## src/rtl/dll_delay_ctrl.sv

```systemverilog
// Delay-line control for the FMDLL loop: SAR search of Q, then +/-1 tracking
// with lock declared after sustained dithering about the optimum code.
module dll_delay_ctrl #(
   parameter int QW       = 10,
   parameter int LOCK_CNT = 4,
   parameter int CW       = 3
) (
   input  logic          clk_ext,
   input  logic          Reset_n,
   input  logic          enable,
   input  logic          start,
   input  logic          COMP,
   input  logic [1:0]    M_counter,
   input  logic [3:0]    N_counter,
   input  logic [1:0]    M,
   input  logic [3:0]    N,
   output logic [QW-1:0] Q,
   output logic [QW-1:0] Q_next,
   output logic          update,
   output logic          sar_done,
   output logic          lock,
   output logic          busy
);

   localparam int IW = (QW > 1) ? $clog2(QW) : 1;
   localparam logic [CW-1:0] LOCK_MAX = CW'(LOCK_CNT);
   localparam logic [IW-1:0] IDX_TOP  = IW'(QW - 1);

   typedef enum logic [1:0] {IDLE, SAR, TRACK, LOCKED} state_t;

   state_t        state, state_nx;
   logic [QW-1:0] q_d, q_sar, q_trk;
   logic [IW-1:0] idx, idx_nx;
   logic [CW-1:0] rev_cnt, run_cnt, rev_nx, run_nx;
   logic          dir_prev, dir_prev_nx, dir_vld, dir_vld_nx;
   logic          sar_done_nx, lock_nx, load;
   logic          win, win_d, strobe;

   function automatic logic [CW-1:0] sat_inc(input logic [CW-1:0] v);
      return (v >= LOCK_MAX) ? v : v + CW'(1);
   endfunction

   assign win    = (M_counter == M) && (N_counter == N);
   assign strobe = win & ~win_d;
   assign busy   = (state != IDLE);

   // Candidate codes for the current COMP; shared by the preview and the update.
   always_comb begin
      q_sar = Q;
      if (!COMP) q_sar[idx] = 1'b0;
      if (idx != '0) q_sar[idx - IW'(1)] = 1'b1;
      if (COMP) q_trk = (&Q) ? Q : Q + QW'(1);
      else      q_trk = (|Q) ? Q - QW'(1) : Q;
      case (state)
         SAR:          Q_next = q_sar;
         TRACK, LOCKED: Q_next = q_trk;
         default:      Q_next = Q;
      endcase
   end

   always_comb begin
      state_nx    = state;
      q_d         = Q;
      idx_nx      = idx;
      rev_nx      = rev_cnt;
      run_nx      = run_cnt;
      dir_prev_nx = dir_prev;
      dir_vld_nx  = dir_vld;
      sar_done_nx = sar_done;
      lock_nx     = lock;
      load        = 1'b0;
      if (!enable) begin
         state_nx    = IDLE;
         lock_nx     = 1'b0;
         sar_done_nx = 1'b0;
         rev_nx      = '0;
         run_nx      = '0;
         dir_vld_nx  = 1'b0;
      end else begin
         case (state)
            IDLE: if (start) begin
               q_d         = {1'b1, {(QW-1){1'b0}}};
               idx_nx      = IDX_TOP;
               sar_done_nx = 1'b0;
               load        = 1'b1;
               state_nx    = SAR;
            end
            SAR: if (strobe) begin
               q_d = q_sar;
               if (idx != '0) idx_nx = idx - IW'(1);
               else begin
                  state_nx    = TRACK;
                  sar_done_nx = 1'b1;
                  rev_nx      = '0;
                  run_nx      = '0;
                  dir_vld_nx  = 1'b0;
               end
            end
            default: if (strobe) begin
               q_d         = q_trk;
               dir_prev_nx = COMP;
               dir_vld_nx  = 1'b1;
               // The first tracking strobe only seeds dir_prev.
               if (dir_vld) begin
                  if (COMP != dir_prev) begin
                     rev_nx = sat_inc(rev_cnt);
                     run_nx = '0;
                  end else begin
                     run_nx = sat_inc(run_cnt);
                     rev_nx = '0;
                  end
               end
               if (state == TRACK && rev_nx >= LOCK_MAX) begin
                  state_nx = LOCKED;
                  lock_nx  = 1'b1;
               end else if (state == LOCKED && run_nx >= LOCK_MAX) begin
                  state_nx = TRACK;
                  lock_nx  = 1'b0;
                  rev_nx   = '0;
                  run_nx   = '0;
               end
            end
         endcase
      end
   end

   always_ff @(posedge clk_ext or negedge Reset_n) begin
      if (!Reset_n) begin
         state    <= IDLE;
         Q        <= '0;
         idx      <= IDX_TOP;
         rev_cnt  <= '0;
         run_cnt  <= '0;
         dir_prev <= 1'b0;
         dir_vld  <= 1'b0;
         sar_done <= 1'b0;
         lock     <= 1'b0;
         update   <= 1'b0;
         win_d    <= 1'b0;
      end else begin
         state    <= state_nx;
         Q        <= q_d;
         idx      <= idx_nx;
         rev_cnt  <= rev_nx;
         run_cnt  <= run_nx;
         dir_prev <= dir_prev_nx;
         dir_vld  <= dir_vld_nx;
         sar_done <= sar_done_nx;
         lock     <= lock_nx;
         update   <= load | (q_d != Q);
         win_d    <= win;
      end
   end

endmodule

```

## config.mk

```make
export PLATFORM = ihp-sg13g2
export DESIGN_NAME = dll_delay_ctrl
export DESIGN_NICKNAME = d
export VERILOG_FILES = /design/src/rtl/dll_delay_ctrl.sv
export SDC_FILE = /design/constraint.sdc
export NUM_CORES = 1
export LEC_CHECK = 0
export BUFFER_PORTS_ARGS = -buffer_cell sg13g2_buf_2
export CAP_MARGIN = 20
export CORE_ASPECT_RATIO = 1.75
export CORE_MARGIN = 25
export CORE_UTILIZATION = 60
export CTS_CLUSTER_DIAMETER = 50
export CTS_CLUSTER_SIZE = 7
export DETAILED_ROUTE_END_ITERATION = 10
export PLACE_DENSITY_LB_ADDON = 0.12
export SYNTH_ARGS = -nofsm -noshare
export SYNTH_HDL_FRONTEND = slang
export SYNTH_SLANG_ARGS = --single-unit
export TNS_END_PERCENT = 5
```

## constraint.sdc

```tcl
create_clock -name clk_ext -period 2.4 [get_ports clk_ext]
set_input_delay 0 -clock clk_ext [delete_from_list [all_inputs] [get_ports clk_ext]]
set_output_delay 0 -clock clk_ext [all_outputs]
set_load 0.05 [all_outputs]
```

==> results of run 1 <==
## layer usage
metal,GRT usage [%],routed length (um),vias to the layer above
Metal5,0,13,-
Metal4,2.48,1810,6
Metal3,10.1,4360,219
Metal2,25.2,6650,1506
Metal1,-,-,1553
## layout make-up
| cell class | instances | area (sq um) |
|---|---|---|
| timing repair buffer | 83 | 677 |
| sequential | 28 | 1370 |
| multi-input combinational | 304 | 3060 |
| clock buffer | 5 | 72.6 |
| inverter | 32 | 174 |
| fill | 462 | 2640 |
## sequential cells by signal, summed over array words and instances, names as in the netlist
register / flops
dir_prev: 1
state: 2
lock: 1
rev_cnt: 3
sar_done: 1
idx: 4
Q: 10
win_d: 1
run_cnt: 3
dir_vld: 1
update: 1
## Yosys cell counts (all sizes together)
cell and number:
o21ai 52, inv 32, nor2 31, buf 30
dfrbpq 28, a21oi 26, nand2 26, nor3 25
a22oi 20, nand3 19, a21o 14, nand2b 13
nor4 12, nand4 10, nor2b 10, a221oi 8
and2 7, or3 7, xor2 4, and4 3
nand3b 3, or2 3, or4 3, xnor2 3
and3 2, mux2 2, mux4 1
## report_power, final
group          internal, mW  switching (mW)
Clock                0.0775           0.105
Combinational         0.219           0.493
Sequential            0.679          0.0278
## logic make-up after synthesis
logic type      count (synthesis)  share of synthesized area (%)
simple gates                  174                           33.5
compound gates                120                           24.6
buf+inv                        62                           10.7
flops                          28                           27.7
xor+xnor                        7                           2.05
mux                             3                           1.50
## worst paths after layout
kind | startpoint | end | cells after the start
worst max-delay path | Q[0] | update | 10
worst min-delay path | Reset_n | Q[0] | 1
worst max register to register | Q[0] | update | 10
min in group clk_ext | start | idx[3] | 4
max in group asynchronous | Reset_n | Q[9] | 3
worst min register to register | run_cnt[2] | run_cnt[2] | 2
==> flow_summary.json, run 1 <==
{
  "required_ps": 2490,
  "cts_buffers": 5,
  "avgSynthCellArea_sq_um": 12.6,
  "finalSetupTns_ps": 0,
  "crit_path_max_fanout": 7,
  "placementRows": 31,
  "cp_cell_sequence": "buf_1 > buf_1 > or3_1 > nor4_1 > nor3_1 > nor4_1 > nor2_1 > a221oi_1 > a21oi_1 > or4_1",
  "syn_to_final_growth_pct": 7.90,
  "power.density_nw_per_um2": 299,
  "wl_per_cell_um": 28.4,
  "p_leak_nw": 180,
  "ir_drop_mv": 1.99,
  "grt_pass1_vias": 3010,
  "drtPass1Iterations": 7,
  "max_cap_violations": 0,
  "core_area_sq_um": 7990,
  "ys_seq_area_share_pct": 27.7,
  "path_class": "flop to flop",
  "grt_max_degree": 9,
  "tap_cells": 0,
  "critPathLaunchType": "flop",
  "cts-hold-fix-buffers": 0,
  "slew_viol_final": 0,
  "overflow": 0,
  "dp_slack_ps": 555,
  "ys_ff_latch": 28,
  "cts_root_buf": "buf_4",
  "place_area_sq_um": 5280,
  "postSynthCellCount": 394,
  "layout_min_cycle_time_ps": 1890,
  "path_buf_inv": 2,
  "netlist_area_sq_um": 4960,
  "start_util_pct": 62.1,
  "final_core_utilization_pct": 67.0,
  "critPathArrivalTime_ps": 1980,
  "outcome": "finished, final reports clean",
  "post-route-period-util_pct": 78.6,
  "final_common_cell": "o21ai_1",
  "cp_slowest_stage_delay_ps": 250,
  "rsz0062_at_grt": "no",
  "die-width_um": 119,
  "totalWireLength_mm": 12.8,
  "timing_hold_violations_final": 0,
  "route.detailed.drc": 0,
  "clock_latency_ps": 200,
  "p_total_mw": 1.60,
  "cts_resized": 0,
  "fin_area_sq_um": 5350,
  "clk_pin_slew_ps": 60,
  "cp_slowest_cell": "nor4_1",
  "synth_nets": 411,
  "drv_fanout": 0,
  "ys_warn_count": 1,
  "synth_top_area_cell": "dfrbpq_1",
  "grt_pass1_wl_mm": 19.9,
  "io_buffers": 40,
  "cpLargestDelayFamily": "simple AND/OR/NAND/NOR gates",
  "antenna_found_initial": 0,
  "diodes": 0,
  "htree_levels": 2,
  "setup_viol": 0,
  "tritoncts": "done",
  "drive_above_1_share_pct": 11.7,
  "synth_cell_types": 33,
  "io_pins": 41,
  "worst_slew_pin_slew_ps": 386,
  "postCtsSetupBuffers": 0,
  "synth_top_area_share_pct": 27.7,
  "fin_ws_ps": 513,
  "vias": 3284,
  "skew_ps": 9.96,
  "synthTopCellsByArea": "dfrbpq_1 28%, o21ai_1 9.5%, a21oi_1 4.8%",
  "die_y_um": 170,
  "hp-class": "input port to asynchronous set/reset pin",
  "ant_nets": 0,
  "layout_common_cells": "52 x o21ai_1, 42 x buf_1, 41 x buf_2",
  "placed_cells": 447,
  "die_area_sq_um": 20200,
  "grt.total_usage_pct": 8.87,
  "cp-end-kind": "flop",
  "hpwlAfterDp_mm": 10.6,
  "via_per_inst": 7.27,
  "fin_nets": 471,
  "layout.cells.non_filler": 452,
  "clk_path_buf_depth": 2,
  "slew_headroom_pct": 84.6,
  "routabilityCongestion": 0.589,
  "reg2reg_slack_ps": 510,
  "hold-worst-slack_ps": 51.7,
  "detail_route.iter0.violations": 312,
  "cts_sinks": 28,
  "fmax_mhz": 530
}
Power figures use the tool's default switching activity.
==> inputs of run 2 (changes only) <==
ABC_AREA = 1   (was unset)
CORE_UTILIZATION = 59   (was 60)
clock period = 1.76 ns   (was 2.4 ns; I/O delays follow)
==> run 2 against run 1 <==
- non-clock buffer count is 9 higher
- global-route usage is 1.2 points lower
- fmax is 8.3% higher
- synthesized cell count is 2.0% higher
==> flow_summary.json, run 2 <==
{
  "ant_nets": 0,
  "io_buffers": 40,
  "start_util_pct": 62.2,
  "totalWireLength_mm": 11.1,
  "ys_warn_count": 1,
  "hold-worst-slack_ps": 21.0,
  "post-route-period-util_pct": 98.9,
  "ys_seq_area_share_pct": 29.2,
  "layout.cells.non_filler": 488,
  "clk_path_buf_depth": 2,
  "cts_root_buf": "buf_4",
  "critPathArrivalTime_ps": 1830,
  "nFillCells": 419,
  "regMostFlops": "Q",
  "wl_metal2_mm": 6.07,
  "postSynthCellCount": 402,
  "required_ps": 1850,
  "syn_to_final_growth_pct": 15.3,
  "fin_area_sq_um": 5430,
  "wl_per_cell_um": 22.8,
  "cp-end-kind": "flop",
  "ir_drop_mv": 10.4,
  "synth.cells.most_frequent": "94 x nand2_1, 42 x inv_1, 34 x nand3_1, 32 x nor2_1, 31 x a21oi_1",
  "slew_viol_final": 0,
  "routabilityCongestion": 0.494,
  "synth_top_area_cell": "dfrbpq_1",
  "vias": 2992,
  "tap_cells": 0,
  "setup_viol": 0,
  "critPathLaunchType": "flop",
  "drtPass1Iterations": 4,
  "endpoint": "update",
  "avgSynthCellArea_sq_um": 11.7,
  "synth_most_common_cell": "nand2_1",
  "cts_buffers": 5,
  "finalSetupTns_ps": 0,
  "die-width_um": 118,
  "power.density_nw_per_um2": 771,
  "timing.rr.start": "Q[2]",
  "placed_cells": 467,
  "grt_pass1_wl_mm": 17.3,
  "r2r_cells": 19,
  "fmax_mhz": 574,
  "final_common_cell": "nand2_1",
  "grt_pass1_vias": 2730,
  "reg2reg_slack_ps": 20,
  "drive_above_1_share_pct": 21.1,
  "route.detailed.drc": 0,
  "skew_ps": 9.49,
  "regArea_sq_um": 1380,
  "htree_levels": 2,
  "max_cap_violations": 0,
  "path_class": "flop to flop",
  "slew_headroom_pct": 89.5,
  "crit_path_max_fanout": 6,
  "ys.flop_type": "dfrbpq_1",
  "routed-wl-metal4_mm": 1.27,
  "detail_route.iter0.violations": 357,
  "netlist_area_sq_um": 4700,
  "via_per_inst": 6.13,
  "worstSetupStartpoint": "Q[2]",
  "fin_nets": 504,
  "timing_hold_violations_final": 0,
  "hpwlAfterDp_mm": 9.09,
  "cts-hold-fix-buffers": 0,
  "reg_top3": "Q x10, idx x4",
  "rsz0062_at_grt": "yes",
  "placementRows": 30,
  "top_layer": "Metal5",
  "synth_top_area_share_pct": 29.2,
  "synthTopCellsByArea": "dfrbpq_1 29%, nand2_1 15%, nand3_1 6.6%",
  "p_leak_nw": 154,
  "worst_slew_pin_slew_ps": 263,
  "antenna_found_initial": 0,
  "clk_pin_slew_ps": 60,
  "synth_nets": 419,
  "clock_latency_ps": 200,
  "die_y_um": 168,
  "synth_cell_types": 27,
  "cts_sinks": 28,
  "hp-start": "N[0]",
  "ys_ff_latch": 28,
  "wl_metal3_mm": 3.75,
  "layout_common_cells": "87 x nand2_1, 51 x buf_1, 42 x inv_1",
  "die_area_sq_um": 19800,
  "grt_max_degree": 9,
  "hp-class": "input port to flop",
  "largest_reg_flops": 10,
  "drv_fanout": 0,
  "layout_min_cycle_time_ps": 1740,
  "diodes": 0,
  "core_area_sq_um": 7570,
  "grt.total_usage_pct": 7.71,
  "tritoncts": "done",
  "place_area_sq_um": 5160,
  "hold_depth": 4,
  "overflow": 0,
  "regToRegEndpoint": "update",
  "io_pins": 41,
  "outcome": "finished, final reports clean",
  "multiInputGateArea_sq_um": 2920
}
-- run 2: cell types whose count changed after synthesis, sizes merged, moves of 11 or more --
cell,delta
nand2,+96
o21ai,-30
buf,-16
nand3,+15
nor3,-15
a22oi,-13
inv,+12
nor4,-11
-- run 2: timing repair --
| action | in CTS | in global routing |
|---|---|---|
| resized for setup | 0 | 16 |
| setup buffers | 1 | 12 |
| endpoints found under the setup margin | 3 | 10 |
| pin swaps | 1 | 10 |
| gates cloned | 0 | 0 |
-- run 2: worst min-delay path by stage --
| stage | endpoint | slack, ps |
|---|---|---|
| finish | win_d | 20 |
| CTS | win_d | 20 |
| floorplan | Q[2] | 100 |
| global route | win_d | 20 |
| global placement | win_d | 240 |
| detailed placement | win_d | 240 |
-- run 2: worst max-delay path, stage by stage, from the launching register on --
cell and delay, ps:
dfrbpq_2 210, nand3_1 150, nor2_2 90, nand4_1 100
buf_4 110, nor2_2 90, nand2_2 130, buf_2 120
nand2_2 30, nand2_2 50, nand2_2 40, nand2_2 50
nand2_2 50, nand2_2 60, nand3_1 70, nand2_1 50
nor2b_1 60, nand2_1 50, nor2_1 60, nand2_1 50
-- run 2: layout make-up --
cell class / instances / area share (%)
Clock buffer: 8 / 1.74
Inverter: 44 / 4.48
Multi-Input combinational cell: 316 / 53.8
Sequential cell: 28 / 25.4
Timing Repair Buffer: 92 / 14.5
-- run 2: per-layer routing --
layer,GRT usage (%),vias up
Metal2,23.2,1302
Metal3,9.07,177
Metal1,-,1510
Metal5,0,-
Metal4,0.330,3
-- run 2: logic make-up (layout without fill, tap and decap cells) --
logic type	count (synthesis)	count (layout)	share of synthesized area (%)
and+or+nand+nor	228	228	41.5
AOI/OAI and AO/OA	76	76	16.2
buffers and inverters	58	144	9.37
DFF	28	28	29.2
xor gates and xnor gates	12	12	3.70
-- run 2: power by group --
group          total, mW  internal [mW]  switching [mW]
clock network      0.275          0.125           0.151
registers           1.32           1.18           0.141
logic               2.59          0.881            1.71
-- run 2: metrics by stage --
stage	setup WS (ps)	power, mW	utilization (%)
finish	18.5	4.18	71.7
global route	-115	4.48	71.7
CTS	2.94	4.05	69.6
detailed placement	-71.8	3.77	68.2
global placement	-65.3	3.75	68.2
floorplan	1.70	3.11	-
